<file path="src/rtl/fastserial_rx_fifo.sv">
// Receive elastic buffer: turns rising edges of the fast-serial byte-ready strobe into
// FIFO pushes and re-presents the queued bytes as a show-ahead valid/ready stream.
module fastserial_rx_fifo #(
  parameter int DATA_WIDTH = 8,
  parameter int DEPTH_LOG2 = 4
) (
  input  logic                  i_clk,
  input  logic                  i_rst_n,
  input  logic [DATA_WIDTH-1:0] i_rx_data,
  input  logic                  i_rx_ready,
  output logic [DATA_WIDTH-1:0] o_st_data,
  output logic                  o_st_valid,
  input  logic                  i_st_ready,
  output logic [DEPTH_LOG2:0]   o_level,
  output logic                  o_overflow,
  output logic [15:0]           o_drop_count,
  input  logic                  i_clear_overflow
);

  localparam int DEPTH = 1 << DEPTH_LOG2;
  localparam int PTR_W = DEPTH_LOG2 + 1;
  localparam logic [PTR_W-1:0] PTR_ONE = PTR_W'(1);

  logic                  r_rdy_q;
  logic [PTR_W-1:0]      r_wr_ptr;
  logic [PTR_W-1:0]      r_rd_ptr;
  logic [DATA_WIDTH-1:0] r_mem [DEPTH];
  logic                  r_overflow;
  logic [15:0]           r_drop_count;

  logic w_push;
  logic w_pop;
  logic w_empty;
  logic w_full;
  logic w_wr_en;
  logic w_drop;

  function automatic logic [15:0] sat_inc(input logic [15:0] val);
    return (val == 16'hFFFF) ? val : val + 16'd1;
  endfunction

  assign w_push  = i_rx_ready & ~r_rdy_q;
  assign w_empty = (r_wr_ptr == r_rd_ptr);
  assign w_full  = (r_wr_ptr[DEPTH_LOG2-1:0] == r_rd_ptr[DEPTH_LOG2-1:0]) &&
                   (r_wr_ptr[DEPTH_LOG2] != r_rd_ptr[DEPTH_LOG2]);
  assign w_pop   = ~w_empty & i_st_ready;
  // When full, a same-cycle pop frees the very slot the push overwrites.
  assign w_wr_en = w_push & (~w_full | w_pop);
  assign w_drop  = w_push & w_full & ~w_pop;

  always_ff @(posedge i_clk or negedge i_rst_n) begin
    if (!i_rst_n) begin
      r_rdy_q      <= 1'b0;
      r_wr_ptr     <= '0;
      r_rd_ptr     <= '0;
      r_overflow   <= 1'b0;
      r_drop_count <= '0;
    end else begin
      r_rdy_q <= i_rx_ready;
      if (w_wr_en) r_wr_ptr <= r_wr_ptr + PTR_ONE;
      if (w_pop)   r_rd_ptr <= r_rd_ptr + PTR_ONE;
      // A drop in the same cycle as a clear restarts the count at one.
      if (w_drop) begin
        r_overflow   <= 1'b1;
        r_drop_count <= i_clear_overflow ? 16'd1 : sat_inc(r_drop_count);
      end else if (i_clear_overflow) begin
        r_overflow   <= 1'b0;
        r_drop_count <= '0;
      end
    end
  end

  always_ff @(posedge i_clk) begin
    if (w_wr_en) r_mem[r_wr_ptr[DEPTH_LOG2-1:0]] <= i_rx_data;
  end

  assign o_st_data    = r_mem[r_rd_ptr[DEPTH_LOG2-1:0]];
  assign o_st_valid   = ~w_empty;
  assign o_level      = r_wr_ptr - r_rd_ptr;
  assign o_overflow   = r_overflow;
  assign o_drop_count = r_drop_count;

endmodule
</file>
<file path="config.mk">
export PLATFORM = ihp-sg13g2
export DESIGN_NAME = fastserial_rx_fifo
export DESIGN_NICKNAME = d
export VERILOG_FILES = /design/src/rtl/fastserial_rx_fifo.sv
export SDC_FILE = /design/constraint.sdc
export NUM_CORES = 1
export LEC_CHECK = 0
export BUFFER_PORTS_ARGS = -buffer_cell sg13g2_buf_4
export CORE_UTILIZATION = 45
export DETAILED_ROUTE_END_ITERATION = 12
export HOLD_SLACK_MARGIN = 0.05
export PLACE_DENSITY = 0.67
export SLEW_MARGIN = 10
export SYNTH_ARGS = -nofsm -noshare
export SYNTH_HDL_FRONTEND = slang
export SYNTH_SLANG_ARGS = --single-unit
</file>
<file path="constraint.sdc">
create_clock -name i_clk -period 2.84 [get_ports i_clk]
set_clock_uncertainty 0.2 [all_clocks]
set_input_delay 0.568 -clock i_clk [delete_from_list [all_inputs] [get_ports i_clk]]
set_output_delay 0.568 -clock i_clk [all_outputs]
set_load 0.05 [all_outputs]
</file>
==> results of run 1 <==
## cell families after synthesis
family,Yosys count,synth area share [%]
AOI/OAI and AO/OA,20,1.62
xor gates and xnor gates,19,2.01
buffers and inverters,68,4.74
DFF,156,55.8
muxes,173,28.8
other,1,0.0530
and+or+nand+nor,102,7.01
## per-layer routing
metal / routed length [µm] / global-route usage, %
Metal5: 0 / 0
Metal4: 316 / 0.0801
Metal3: 11100 / 12.3
Metal2: 12200 / 17.4
## worst max path at each step
stage | to | start | cells after the start | slack [ps]
floorplan | o_st_data[0] | r_rd_ptr[0] | 4 | 900
global placement | o_st_data[4] | r_rd_ptr[0] | 5 | 490
detailed placement | r_mem[7][5] | i_rx_ready | 6 | 480
CTS | o_st_data[4] | r_rd_ptr[0] | 5 | 100
global route | o_st_data[4] | r_rd_ptr[0] | 5 | 20
finish | o_st_data[4] | r_rd_ptr[0] | 5 | 140
## layout by cell type, fill, tap and decap left out, types with 2 or more instances in the layout
cell      instances
inv_1            17
nor3_1           15
and3_1            5
nor2_1           14
nand3_1           9
xnor2_1          12
a21oi_1          11
nor2_2            2
buf_16           16
nand3b_1          2
and4_1            4
mux2_1          133
and2_1            3
buf_8            33
a21o_1            2
buf_2             2
buf_1            51
dfrbpq_1        156
nand4_1           7
nand2b_1          7
xor2_1            7
a221oi_1          4
a21oi_2           2
buf_4            43
tiehi           128
nand2_1          14
nor2b_1          12
mux4_1           40
nor4_1            5
## power by group
| part | switching [mW] | internal [mW] | total, mW |
|---|---|---|---|
| clock | 0.741 | 1.67 | 2.41 |
| combinational | 1.26 | 1.51 | 2.78 |
| sequential | 0.319 | 4.17 | 4.49 |
| total | 2.32 | 7.35 | 9.68 |
## final cells by class
type	count	area [µm²]	area share, %
Clock inverter	4	21.8	0.131
Clock buffer	49	1500	9.08
Timing Repair Buffer	96	1010	6.11
Sequential cell	156	7640	46.1
Tie cell	128	929	5.60
Multi-Input combinational cell	314	5390	32.5
Inverter	13	70.8	0.427
## sequential cells by signal, summed over array words and instances, names as in the netlist
signal        flops
r_mem           128
o_drop_count     16
r_rd_ptr          5
r_wr_ptr          5
o_overflow        1
r_rdy_q           1
## worst max-delay path: stages (launching register included)
cell      delay [ps]
dfrbpq_1         200
buf_1            290
buf_1            410
mux4_1           340
mux4_1           210
buf_4            110
==> impl_metrics.toml, run 1 <==
[cts]
htreeDepth = 5
cts_root_buf = "buf_8"
cts.path.max_buffers = 3
cts_tree = "done"
clock_sinks = 156
cts-resized-gates = 0
cts_buffers = 49
cts_hold_buf = 0
path_clk_slew_ps = 30
clk_latency_ps = 370
cts_setup_buffers = 0

[worst_setup_path]
r2r_cells = 5
path_max_fanout = 8
path_class = "reg -> out"
reg2reg_slack_ps = 670
start_kind = "flip-flop"
r2r-end = "r_mem[10][0]"
rr_startpoint = "r_rd_ptr[2]"
critPathCaptureType = "primary output"
required_ps = 2070
critPathArrivalTime_ps = 1930

[power_and_ir_drop]
p_total_mw = 9.68
ir_drop_mv = 8.43
p_per_area_mw_per_mm2 = 584
p_leak_nw = 937

[floorplan]
initial_utilization_pct = 46.3
rows = 45
core_region_area_mm2 = 0.0296
die_h_um = 209
die_area_mm2 = 0.0439
io_pins = 44
die_x_um = 209
n_tap_cell = 0

[grt]
antenna_found_initial = 0
grt_max_degree = 17
grt_pass1_wl_um = 36500
grt-ovfl-total = 0
grt.total_usage_pct = 7.32
grt_pass1_vias = 5064

[synth]
ys_top_cells_by_area = "dfrbpq_1 (56%), mux2_1 (18%), mux4_1 (11%)"
yosysTopAreaCell = "dfrbpq_1"
syn_inst = 539
synth.distinct_cells = 32
yosysTopAreaCellShare_pct = 55.8
yosys_most_used_dff = "dfrbpq_1"
synth-seq-cells = 156
yosys-top-cells-count = "dfrbpq_1 (156), mux2_1 (133), mux4_1 (40)"
synth_most_common_cell = "dfrbpq_1"
synth_warnings = 1
syn_area_per_cell_um2 = 25.4
synth-seq-area-share_pct = 55.8
synth_area_mm2 = 0.0137

[min_path]
hold_path_class = "reg -> reg"
holdPathStages = 1
hp-start = "r_rd_ptr[4]"
hold_end = "r_rd_ptr[4]"

[sta]
holdWs_ps = 83.0
max_freq_ghz = 0.370
drv_fanout = 1
tns_ps = 0
slew_headroom_pct = 67.9
min_period_ps = 2700
post-route-period-util_pct = 95.1
worst_slew_pin_slew_ps = 804
setup_viol = 0
report.final.hold_viol_count = 0
finalMaxSlewViolations = 0
worst_slack_ps = 140
rsz0062_at_grt = "no"

[routing]
drcViolationCount = 0
final_antenna_net_count = 0
vias_per_cell = 6.11
first_iter_violations = 203
first_pass_iters = 4
wl_per_cell_um = 31.0
vias = 4644
finalWirelength_um = 23600

[placed_design]
placed_area_mm2 = 0.0150
numPlacedInstances = 707
dpl.hpwl_um = 16800
portBuffers = 43
dpl_worst_slack_ps = 477
gp_congestion = 0.500

[finish]
layout.nets = 771
fillers = 1461
drive_above_1_share_pct = 13.0
syn_to_final_growth_pct = 21.0
instances_no_fill = 760
antennaDiodeCount = 0
postLayoutCoreUtil_pct = 56.1
fin_area_mm2 = 0.0166

[outcome]
violations = "max-fanout violations"
status = "complete, but fails checks"

[flow_run]
max_cap_violations = 0
No activity file was read; power rests on OpenSTA's default activity.
==> run 2, diff against run 1 <==
Settings changed: BUFFER_PORTS_ARGS -buffer_cell sg13g2_buf_4 to -buffer_cell sg13g2_buf_2.
==> run 2 against run 1 <==
Against the previous run:
- the flow still finishes with violations (max-fanout violations)
- cell area decreased by 1.4%
- clock power about the same
- hold slack improved by 2.9 ps
- global-route usage increased by 0.072 points
- clock-buffer cell count unchanged
- largest power group unchanged
==> impl_metrics.toml, run 2 (synthesis gave the netlist of run 1 again) <==
[finish]
layout.nets = 771
antennaDiodeCount = 0
drive_above_1_share_pct = 13.0
largest_reg_flops = 128
syn_to_final_growth_pct = 19.4
most-common-layout-cells = "dfrbpq_1 (156), mux2_1 (133), tiehi (128)"
fin_area_mm2 = 0.0163
final_common_cell = "dfrbpq_1"

[routing]
first_iter_violations = 137
finalWirelength_um = 23900
drcViolationCount = 0
vias_per_cell = 6.09
vias = 4632
metal3_length_um = 11000
wl_metal2_um = 12600
final_antenna_net_count = 0
first_pass_iters = 4
wl_per_cell_um = 31.4
dr_wl_metal4_um = 301

[outcome]
violations = "max-fanout violations"
status = "complete, but fails checks"

[sta]
setup_viol = 0
rsz0062_at_grt = "no"
worst_slew_pin_slew_ps = 719
finalMaxSlewViolations = 0
tns_ps = 0
slew_headroom_pct = 71.3
drv_fanout = 1
post-route-period-util_pct = 90.4
min_period_ps = 2570
max_freq_ghz = 0.390
report.final.hold_viol_count = 0
worst_slack_ps = 273

[floorplan]
n_tap_cell = 0
core_region_area_mm2 = 0.0296
die_h_um = 209
die_x_um = 209
rows = 45
io_pins = 44
die_area_mm2 = 0.0439
initial_utilization_pct = 46.3

[flow_run]
max_cap_violations = 0

[grt]
grt.total_usage_pct = 7.39
grt-ovfl-total = 0
grt_max_degree = 17
antenna_found_initial = 0
grt_pass1_wl_um = 36900
grt_pass1_vias = 5117

[placed_design]
portBuffers = 43
dpl_worst_slack_ps = 557
dpl.hpwl_um = 16800
placed_area_mm2 = 0.0148
gp_congestion = 0.500

[cts]
cts_setup_buffers = 0
cts.path.max_buffers = 3
clk_latency_ps = 380
cts_root_buf = "buf_8"
cts_buffers = 49
htreeDepth = 5
clock_sinks = 156
cts_tree = "done"
path_clk_slew_ps = 30

[worst_setup_path]
cp_slowest_stage_delay_ps = 310
path_max_fanout = 8
critPathCaptureType = "primary output"
worstPathCellList = "buf_1, buf_2, mux4_1, mux4_1, buf_2"
start_kind = "flip-flop"
crit_buf_inv = 3
cp_top_family = "buffers and inverters"
critPathArrivalTime_ps = 1800
required_ps = 2070
path_class = "reg -> out"
crit_slowest_cell = "mux4_1"

[power_and_ir_drop]
ir_drop_mv = 6.50
p_leak_nw = 948
p_per_area_mw_per_mm2 = 585

[min_path]
hold_path_class = "reg -> reg"
==> run 2: cell count changes in the layout (fill, tap and decap cells not counted) <==
cell	previous run	this run
dlygate4sd3_1	0	1
buf_1	51	50
buf_2	2	45
buf_4	43	0
==> run 2: metal layers <==
metal | track usage [%] | part of all wire (%) | up-vias
Metal4 | 0 | 1.3 | 0
Metal3 | 12.3 | 46 | 68
Metal5 | 0 | 0 | -
Metal2 | 17.8 | 53 | 2137
Metal1 | - | - | 2427
==> run 2: area by class of cell <==
class / instances / area (µm²)
clock buffer: 49 / 1500
clock inverter: 4 / 21.8
fill: 1470 / 13200
inverter: 13 / 70.8
multi-input combinational: 314 / 5390
sequential: 156 / 7640
tie: 128 / 929
timing repair buffer: 96 / 787
==> run 2: what timing repair did <==
item                                   CTS  global route
endpoints found under the hold margin    0             1
hold buffers                             0             1
resized for setup                        0             0
==> run 2: stage by stage <==
step / instances / hold slack (ps) / power (mW) / util, %
2_1_floorplan: 666 / 63.8 / 6.59 / -
3_3_place_gp: 706 / 80.4 / 7.13 / 50.1
3_5_place_dp: 706 / 85.6 / 7.19 / 50.1
4_1_cts: 759 / 60.7 / 9.62 / 55.3
5_1_grt: 760 / 85.6 / 9.94 / 55.3
6_report: 760 / 85.9 / 9.56 / 55.3
==> run 2: worst register-to-register path: stages (launching register included) <==
cell	delay, ps
dfrbpq_1	310
xnor2_1	190
and4_1	220
a21oi_2	160
nand3_1	620
mux2_1	260
==> run 2: where the power goes <==
part	switching, mW	total (mW)	internal [mW]
Sequential	0.319	4.49	4.17
Clock	0.738	2.41	1.67
Combinational	1.27	2.66	1.40
Total	2.32	9.56	7.24
==> run 2: path summary, 6_finish.rpt <==
check | startpoint | end | slack, ps | cells past startpoint
worst max-delay path | r_rd_ptr[0] | o_st_data[5] | 270 | 5
min in group asynchronous | i_rst_n | r_rdy_q | 230 | 1
max in group asynchronous | i_rst_n | o_drop_count[14] | 1650 | 3
worst min-delay path | r_rd_ptr[4] | r_rd_ptr[4] | 90 | 1
worst min register to register | r_rd_ptr[4] | r_rd_ptr[4] | 90 | 1
worst max register to register | r_rd_ptr[2] | r_mem[8][1] | 740 | 5
==> run 3, diff against run 2 <==
Settings changed: ABC_AREA set to 1, CELL_PAD_IN_SITES_DETAIL_PLACEMENT set to 1, CELL_PAD_IN_SITES_GLOBAL_PLACEMENT set to 2, CORE_UTILIZATION 45 to 44, PLACE_DENSITY 0.67 to 0.9.
==> run 3 against run 2 <==
Against the previous run:
- the flow still finishes with violations (max-fanout violations)
- first-iteration DRC count rose by 110%
- worst setup slack got worse by 47 ps
- utilization fell by 1.0 points
- die area rose by 1.5%
- register-to-register slack barely moved
- critical endpoint unchanged
- cell area rose by 1.4%
- cell count rose by 44%
- largest cell class unchanged
- combinational power fell by 6%
- non-clock buffer count rose by 31
- power fell by 2.0%
- global-route usage rose by 1.5 points
==> impl_metrics.toml, run 3 <==
[finish]
fillers = 2052
final_common_cell = "nand2_1"
largest_reg_flops = 128
layout.nets = 1105
drive_above_1_share_pct = 11.2
antennaDiodeCount = 0
syn_to_final_growth_pct = 21.7
most-common-layout-cells = "nand2_1 (177), dfrbpq_1 (156), o21ai_1 (147)"

[synth]
yosys.area_share.simple_pct = 22.9
yosys-top-cells-count = "nand2_1 (177), dfrbpq_1 (156), o21ai_1 (147)"
synth-compound-area-share_pct = 13.6
yosysTopAreaCell = "dfrbpq_1"
yosys_most_used_dff = "dfrbpq_1"
synth_xor_area_share_pct = 1.39
synth_area_mm2 = 0.0136
synth_comb_area_leader = "simple AND/OR/NAND/NOR gates"
ys_top_cells_by_area = "dfrbpq_1 (56%), o21ai_1 (9.8%), nand2_1 (9.4%)"
synth_most_common_cell = "nand2_1"
synth-seq-area-share_pct = 56.1
syn_area_per_cell_um2 = 16.2
synth_mux_area_share_pct = 0.533
synth_warnings = 1
syn_inst = 842
yosysTopAreaCellShare_pct = 56.1
synth-seq-cells = 156
synth.distinct_cells = 29

[flow_run]
max_cap_violations = 0

[min_path]
hold_path_class = "reg -> reg"

[floorplan]
n_tap_cell = 0
io_pins = 44
die_h_um = 211
die_x_um = 211
core_region_area_mm2 = 0.0305
die_area_mm2 = 0.0445
initial_utilization_pct = 44.6
rows = 46

[cts]
htreeDepth = 5
cts_hold_buf = 0
clock_sinks = 156
cts_root_buf = "buf_8"
cts_setup_buffers = 0
cts.path.max_buffers = 3
cts_buffers = 49
path_clk_slew_ps = 30
clk_latency_ps = 370
cts_tree = "done"

[placed_design]
dpl_worst_slack_ps = 571
gp_congestion = 0.456
portBuffers = 43
dpl.hpwl_um = 22100

[worst_setup_path]
critPathCaptureType = "primary output"
start_kind = "flip-flop"
critPathArrivalTime_ps = 1850
reg2reg_slack_ps = 730
path_max_fanout = 8
path_class = "reg -> out"
required_ps = 2070

[sta]
finalMaxSlewViolations = 0
worst_slew_pin_slew_ps = 283
post-route-period-util_pct = 92.0
drv_fanout = 1
rsz0062_at_grt = "no"
max_freq_ghz = 0.383
tns_ps = 0
slew_headroom_pct = 88.7
worst_slack_ps = 226
report.final.hold_viol_count = 0
min_period_ps = 2610
setup_viol = 0

[grt]
antenna_found_initial = 0
grt_pass1_vias = 6777
grt_max_degree = 17
grt-ovfl-total = 0
grt.total_usage_pct = 8.93
grt_pass1_wl_um = 45700

[routing]
drcViolationCount = 0
wl_per_cell_um = 26.9
metal3_length_um = 13500
vias_per_cell = 5.75
final_antenna_net_count = 0
first_pass_iters = 4
finalWirelength_um = 29500
wl_metal2_um = 15500
first_iter_violations = 283
dr_wl_metal4_um = 431
vias = 6291

[outcome]
violations = "max-fanout violations"
status = "complete, but fails checks"

[power_and_ir_drop]
p_total_mw = 9.37
p_per_area_mw_per_mm2 = 565
p_leak_nw = 869
ir_drop_mv = 9.19
[run 3: through the flow]
step                instances  area [µm²]  utilization (%)  hold slack (ps)
finish                   1094       16600             54.3             86.9
floorplan                 969       14500                -             63.7
CTS                      1094       16600             54.3             67.0
detailed placement       1041       15100             49.3             79.1
global route             1094       16600             54.3             50.1
global placement         1041       15100             49.3             75.5
[run 3: final cells by class]
cell class | count | area (µm²) | share of cell area, %
Clock buffer | 49 | 1500 | 9.07
Tie cell | 128 | 929 | 5.60
Clock inverter | 4 | 21.8 | 0.131
Inverter | 42 | 236 | 1.42
Timing Repair Buffer | 127 | 1000 | 6.05
Multi-Input combinational cell | 588 | 5240 | 31.6
Sequential cell | 156 | 7640 | 46.1
[run 3: kinds of logic after synthesis]
family,after synthesis
simple gates,376
compound gates,195
flops,156
buf+inv,97
xor+xnor,13
mux,4
other cells,1
[run 3: path summary, 6_finish.rpt]
check | depth (start not counted) | startpoint | to
setup / recovery | 9 | r_rd_ptr[1] | o_st_data[5]
hold / removal | 2 | r_mem[1][0] | r_mem[1][0]
setup reg to reg | 12 | r_rd_ptr[0] | r_mem[15][3]
hold reg to reg | 2 | r_mem[1][0] | r_mem[1][0]
max in group asynchronous | 2 | i_rst_n | o_drop_count[11]
min in group asynchronous | 1 | i_rst_n | o_drop_count[6]
[run 3: metal layers]
| metal | GRT usage [%] | share of wire, % |
|---|---|---|
| Metal2 | 21.9 | 53 |
| Metal3 | 14.6 | 46 |
| Metal4 | 0 | 1.5 |
| Metal5 | 0 | 0 |
[run 3: worst max-delay path, cell delays in order, from the launching register on]
cell      delay (ps)
dfrbpq_1         230
inv_1            140
nor2_1           200
buf_2            200
buf_1            210
a22oi_1          120
nand3_1           50
a21oi_1           70
nor2_1            90
buf_2            170
[run 3: power by group]
group	switching (mW)	total [mW]	internal, mW
Combinational	1.64	2.49	0.853
Clock	0.743	2.42	1.67
Sequential	0.329	4.46	4.13
Total	2.71	9.37	6.66
[run 3: what timing repair did]
action	in CTS	in global routing
hold endpoints to repair	0	0
setup endpoints to repair	0	1
resized for setup	0	1
